===== src/rtl/gobang_pkg.sv =====
// Shared definitions for the gobang board datapath: board geometry, point
// encodings and the row reader's state type.
package gobang_pkg;

    localparam int BOARD_DIM = 16;
    localparam int POINT_W   = 2;
    localparam int COORD_W   = 4;
    localparam int ROW_W     = BOARD_DIM * POINT_W;

    // Index of the last point in a row and of the last row on the board.
    localparam logic [COORD_W-1:0] LAST_IDX = COORD_W'(BOARD_DIM - 1);

    typedef logic [POINT_W-1:0] point_t;

    // 2'b11 is reserved; it is passed through untouched wherever it appears.
    localparam point_t POINT_EMPTY = 2'b00;
    localparam point_t POINT_BLACK = 2'b01;
    localparam point_t POINT_WHITE = 2'b10;

    typedef enum logic [1:0] {
        RD_IDLE,
        RD_LOAD,
        RD_STREAM,
        RD_DONE
    } rd_state_e;

    // True when the point holds any stone (or the reserved code).
    function automatic logic is_stone(input point_t p);
        return p != POINT_EMPTY;
    endfunction

endpackage


===== src/rtl/row_shift_buffer.sv =====
// One-row snapshot register: parallel load from the board memory, then
// shifts one point per advance so the current point always sits at the head.
module row_shift_buffer
    import gobang_pkg::*;
(
    input  logic             clock,
    input  logic             reset,
    input  logic             load_i,
    input  logic [ROW_W-1:0] row_i,
    input  logic             shift_i,
    output point_t           head_o
);

    logic [ROW_W-1:0] buf_q;
    logic [ROW_W-1:0] buf_d;

    // Next row contents: load wins over shift; zeros fill in from the top.
    always_comb begin
        // NOTE: assign a default first so every path writes buf_d and no latch is inferred.
        buf_d = buf_q;
        if (load_i) begin
            buf_d = row_i;
        end else if (shift_i) begin
            buf_d = {{POINT_W{1'b0}}, buf_q[ROW_W-1:POINT_W]};
        end
    end

    // Snapshot register.
    always_ff @(posedge clock or negedge reset) begin
        // NOTE: this is a 32-bit register, not a RAM macro, so it is cheap to
        // reset and doing so keeps point_out at a defined 0 out of reset.
        if (!reset) begin
            buf_q <= '0;
        end else begin
            // NOTE: non-blocking so every register updates from pre-edge values.
            buf_q <= buf_d;
        end
    end

    assign head_o = buf_q[POINT_W-1:0];

endmodule


===== src/rtl/board_row_reader.sv =====
// Read-side sequencer for the board point memory. Selects a row, snapshots
// it, and streams its points out one per valid/ready handshake with their
// (x, y) coordinates; either one row or all rows per start.
// Build option: define BOARD_ROW_READER_SKIP_EMPTY_EN to suppress empty
// points from the stream (the reader still steps through them, one per cycle).
module board_row_reader
    import gobang_pkg::*;
(
    input  logic               clock,
    input  logic               reset,
    input  logic               start,
    input  logic               full_board,
    input  logic [COORD_W-1:0] x_in,
    input  logic               abort,
    output logic [COORD_W-1:0] row_sel,
    input  logic [ROW_W-1:0]   row_data,
    output logic [POINT_W-1:0] point_out,
    output logic [COORD_W-1:0] x_out,
    output logic [COORD_W-1:0] y_out,
    output logic               point_valid,
    input  logic               point_ready,
    output logic               busy,
    output logic               done
);

    rd_state_e          state_q, state_d;
    logic               mode_full_q, mode_full_d;
    logic [COORD_W-1:0] row_sel_q, row_sel_d;
    logic [COORD_W-1:0] y_q, y_d;

    logic   load_buf;
    logic   shift_buf;
    point_t head;
    logic   present;
    logic   advance;

    row_shift_buffer u_buf (
        .clock   (clock),
        .reset   (reset),
        .load_i  (load_buf),
        .row_i   (row_data),
        .shift_i (shift_buf),
        .head_o  (head)
    );

`ifdef BOARD_ROW_READER_SKIP_EMPTY_EN
    // Empty points are stepped over without a handshake.
    assign present = is_stone(head);
    assign advance = !present || point_ready;
`else
    assign present = 1'b1;
    assign advance = point_ready;
`endif

    // Next-state and counter logic; abort overrides every transition.
    always_comb begin
        state_d     = state_q;
        mode_full_d = mode_full_q;
        row_sel_d   = row_sel_q;
        y_d         = y_q;
        load_buf    = 1'b0;
        shift_buf   = 1'b0;

        case (state_q)
            RD_IDLE: begin
                if (start && !abort) begin
                    mode_full_d = full_board;
                    row_sel_d   = full_board ? '0 : x_in;
                    state_d     = RD_LOAD;
                end
            end
            RD_LOAD: begin
                if (abort) begin
                    state_d = RD_IDLE;
                end else begin
                    // row_sel has been stable for a full cycle, so row_data is settled.
                    load_buf = 1'b1;
                    y_d      = '0;
                    state_d  = RD_STREAM;
                end
            end
            RD_STREAM: begin
                if (abort) begin
                    state_d = RD_IDLE;
                end else if (advance) begin
                    shift_buf = 1'b1;
                    if (y_q == LAST_IDX) begin
                        // y holds at the last index; it is cleared again in LOAD.
                        if (mode_full_q && row_sel_q != LAST_IDX) begin
                            row_sel_d = row_sel_q + 1'b1;
                            state_d   = RD_LOAD;
                        end else begin
                            state_d = RD_DONE;
                        end
                    end else begin
                        y_d = y_q + 1'b1;
                    end
                end
            end
            RD_DONE: begin
                state_d = RD_IDLE;
            end
            default: begin
                state_d = RD_IDLE;
            end
        endcase
    end

    // State, mode and coordinate registers.
    always_ff @(posedge clock or negedge reset) begin
        if (!reset) begin
            state_q     <= RD_IDLE;
            mode_full_q <= 1'b0;
            row_sel_q   <= '0;
            y_q         <= '0;
        end else begin
            state_q     <= state_d;
            mode_full_q <= mode_full_d;
            row_sel_q   <= row_sel_d;
            y_q         <= y_d;
        end
    end

    assign row_sel     = row_sel_q;
    assign x_out       = row_sel_q;
    assign y_out       = y_q;
    assign point_out   = head;
    assign point_valid = (state_q == RD_STREAM) && present;
    assign busy        = (state_q != RD_IDLE);
    assign done        = (state_q == RD_DONE);

endmodule


===== config.mk =====
export PLATFORM = ihp-sg13g2
export DESIGN_NAME = board_row_reader
export DESIGN_NICKNAME = d
export VERILOG_FILES = /design/src/rtl/gobang_pkg.sv /design/src/rtl/row_shift_buffer.sv /design/src/rtl/board_row_reader.sv
export SDC_FILE = /design/constraint.sdc
export NUM_CORES = 1
export LEC_CHECK = 0
export ABC_AREA = 1
export BUFFER_PORTS_ARGS = -buffer_cell sg13g2_buf_2
export CORE_ASPECT_RATIO = 0.8
export CORE_UTILIZATION = 40
export DETAILED_ROUTE_END_ITERATION = 10
export GPL_TIMING_DRIVEN = 0
export PLACE_DENSITY_LB_ADDON = 0.05
export SKIP_LAST_GASP = 1
export SYNTH_ARGS = -nofsm -noshare
export SYNTH_HDL_FRONTEND = slang
export SYNTH_SLANG_ARGS = --single-unit

===== constraint.sdc =====
create_clock -name clock -period 3 [get_ports clock]
set_clock_uncertainty 0.1 [all_clocks]
set_input_delay 0.3 -clock clock [delete_from_list [all_inputs] [get_ports clock]]
set_output_delay 0.3 -clock clock [all_outputs]
set_load 0.01 [all_outputs]

==> run summary <==
• **arrival time of the worst setup path** 1.67 ns
• **post-route Metal2 wirelength** 4288 um
• **family with the most delay on the worst path** buffers and inverters
• **headroom to the max-slew limit** 0.8851
• **Internal** 1.514 mW
• **cell type of the slowest stage on the worst timing path** sg13g2_dfrbpq_1
• **clock input transition at the sequential cells of the worst setup and hold paths** 0.05 ns
• **detailed placement HPWL** 6614 um
• **instance area at placement** 0.004846 mm2
• **number of buffers on the longest clock path** 2
• **total of warnings raised by yosys** 1
• **CTS H-tree lvls** 3
• **fin crit period** 1.665 ns
• **number of distinct library cell variants in the gate-level netlist after synthesis** 22
• **Layout Cell Area excl Fill** 0.005004 mm2
• **run status** finished clean
• **maximum operating frequency** 0.6005 GHz
• **n_diodes** 0
• **worst voltage drop across the vdd grid** 0.004881 V
• **total detailed-routing wirelength** 8519 um
• **initial cell density of the core** 0.4214
• **number of global-route vias before repair** 2202
• **Die H** 126.3 um
• **total via count in the routed design** 2044
• **number of port buffers** 58
• **number of ports placed on the die boundary** 59
• **number of cells upsized or downsized after cts** 0
• **number of buffers and inverters on the critical path** 7
• **total Metal4 wirelength after detailed routing** 29 um
• **maximum fanout count along the critical path** 8
• **total negative slack** 0 ns
• **iteration count of the initial detailed-routing pass** 6
• **Metal3 layer wire length in the routed design** 4201 um
• **root buffer cell** sg13g2_buf_4
• **max-fanout violation count** 0
• **number of antenna violations at the first check in global routing** 0
• **worst hold-check path type** in -> reg
• **die width** 149.1 um
• **Area Overhead vs Synth** 20.07%
• **total gr overflow** 0
• **Setup Buffers After CTS** 0
• **clock network fraction of design power** 0.123
• **proportion of power drawn by flip-flops and latches** 0.580
• **proportion of total power due to net switching** 0.2710
• **Startpoint Class** register
• **insertion delay of the later-clocked pin in the worst-skew pair** 0.23 ns
• **delay of the slowest critical-path stage** 0.22 ns
• **Psw** 0.5629 mW
• **leakage power of the design** 328.5 nW
• **first-pass GRT wire length** 13520 um
• **sequential share of the synthesized area** 0.5055
• **Vias per Instance** 5.451
• **Crit Path Class** reg -> reg
• **total die area** 0.01883 mm2
• **fraction of final layout cells with drive strength greater than 1** 0.2373
• **total power divided by cell area** 415.1 mW/mm2
• **nets@finish** 414
• **Hold Buf Count CTS** 0
• **Avg Synthesized Cell Area** 14.78 um2
• **ordered list of cells on the worst path** inv_4 -> nor3_2 -> buf_1 -> inv_2 -> buf_8 -> buf_1 -> buf_8 -> buf_1 -> o21ai_1 -> o21ai_1
• **slew at the pin closest to its max-slew limit** 0.2882 ns
• **flip-flop and latch count after synthesis** 43
• **pin count of the biggest net entering global routing** 9
• **Mapped Nets** 324
• **max-cap check violation count** 0
• **final worst-path cycle share** 0.5551
• **combinational fraction of design power** 0.297
• **clock sink count** 43
• **RD Place Congestion** 0.5132
• **leading cell types in the layout, fill and taps excluded** 82 x sg13g2_o21ai_1, 59 x sg13g2_buf_2, 46 x sg13g2_nand2_1, 43 x sg13g2_dfrbpq_1, 42 x sg13g2_inv_1
• **unrepaired setup endpoints after global routing** false
• **Critical Path RT** 3.01 ns
• **global-route total usage across every layer** 0.06464
• **count of inserted tapcells** 0
• **Final Hold Violating Endpoints** 0
• **uppermost layer routed** Metal4
• **Slew Limit Fails** 0
• **nature of the critical path endpoint** register
• **number of routed nets with antenna violations** 0
• **number of buffers inserted during clock tree synthesis** 9
• **Syn Std Cell Area** 0.004168 mm2
• **wire length per cell** 22.72 um
• **most frequent cell on the critical path** sg13g2_buf_1
• **Core Footprint** 0.009890 mm2
• **commonest non-fill, non-tap cell in the layout** sg13g2_o21ai_1
• **clock tree from TritonCTS** done
• **DRT iter0 DRCs** 69
• **count of mapped cells out of synthesis** 282
• **setup violators final** 0
• **DRC violations left** 0
• **number of core rows** 23
flip-flops by register name, indices dropped and copies added, names as in the netlist:
name / count
u_buf.buf_q: 32
row_sel: 4
y_out: 4
state_q: 2
mode_full_q: 1
per-stage QoR:
stage / setup slack, ns / instances / total power [mW] / hold WS [ns] / utilization
after floorplan: 1.883 / 282 / 1.626 / 0.1677 / -
after global placement: 1.636 / 340 / 1.804 / 0.1795 / 0.4746
after detailed placement: 1.185 / 361 / 1.837 / 0.1847 / 0.4900
after CTS: 1.322 / 375 / 2.094 / 0.1263 / 0.5060
after global routing: 1.171 / 375 / 2.209 / 0.1106 / 0.5060
final: 1.335 / 375 / 2.077 / 0.1364 / 0.5060
metal layers:
metal / vias to the layer above / global-route usage
Metal1: 1137 / -
Metal2: 896 / 0.1421
Metal3: 11 / 0.1184
Metal4: 0 / 0
Metal5: - / 0
worst paths after layout:
path                                             startpoint                           to  slack, ns  cells past startpoint
worst max-delay path                 state_q[0]$_DFFE_PN0P_   u_buf.buf_q[6]$_DFFE_PN0P_       1.33                     10
worst min-delay path                           row_data[31]  u_buf.buf_q[31]$_DFFE_PN0P_       0.14                      3
worst max register to register       state_q[0]$_DFFE_PN0P_   u_buf.buf_q[6]$_DFFE_PN0P_       1.33                     10
worst min register to register  u_buf.buf_q[30]$_DFFE_PN0P_  u_buf.buf_q[30]$_DFFE_PN0P_       0.20                      2
max in group asynchronous                             reset   u_buf.buf_q[2]$_DFFE_PN0P_       2.00                      4
min in group asynchronous                             reset  u_buf.buf_q[28]$_DFFE_PN0P_       0.42                      3
cells in the mapped netlist:
cell,count,share of area
sg13g2_nor2_1,15,0.026
sg13g2_nand2_1,46,0.080
sg13g2_inv_1,37,0.048
sg13g2_nor3_2,1,0.0039
sg13g2_o21ai_1,82,0.18
sg13g2_buf_8,7,0.040
sg13g2_a21oi_2,1,0.0035
sg13g2_nand2b_1,3,0.0065
sg13g2_xnor2_1,1,0.0035
sg13g2_nor2b_1,1,0.0022
sg13g2_buf_1,7,0.012
sg13g2_buf_4,3,0.010
sg13g2_buf_2,1,0.0022
sg13g2_a21oi_1,4,0.0087
sg13g2_dfrbpq_1,43,0.51
sg13g2_inv_2,2,0.0035
sg13g2_a22oi_1,3,0.0078
sg13g2_nor3_1,3,0.0065
sg13g2_nor2_2,3,0.0078
sg13g2_inv_4,2,0.0052
sg13g2_nand3_1,15,0.033
sg13g2_nand2_2,2,0.0052
power by group through the flow:
stage / Clock (mW) / Sequential (mW) / Combinational, mW
6_report: 0.255 / 1.20 / 0.618
5_1_grt: 0.285 / 1.22 / 0.701
4_1_cts: 0.262 / 1.21 / 0.625
3_5_place_dp: 0 / 1.22 / 0.621
3_3_place_gp: 0 / 1.21 / 0.590
2_1_floorplan: 0 / 1.21 / 0.418
cells by family (layout without fill, tap and decap cells):
group | after synthesis | in the layout | share of synthesized area
AOI/OAI and AO/OA | 90 | 90 | 0.1985
and+or+nand+nor | 89 | 89 | 0.1711
buffers and inverters | 59 | 152 | 0.1215
DFF | 43 | 43 | 0.5055
xor gates and xnor gates | 1 | 1 | 0.003483
worst reg2reg max path, delay by kind of cell (launching register included):
family | cells | stage delay [ns]
and+or+nand+nor | 1 | 0.07
AOI/OAI and AO/OA | 2 | 0.21
DFF | 1 | 0.22
buffers and inverters | 7 | 0.93
layout make-up:
class                           count  area (um2)
Fill cell                         596        4886
Inverter                           41       237.7
Buffer                             18       268.5
Timing Repair Buffer               79       678.6
Sequential cell                    43        2107
Clock buffer                        9       130.6
Clock inverter                      5       27.22
Multi-Input combinational cell    180        1555
Power figures use the tool's default switching activity.
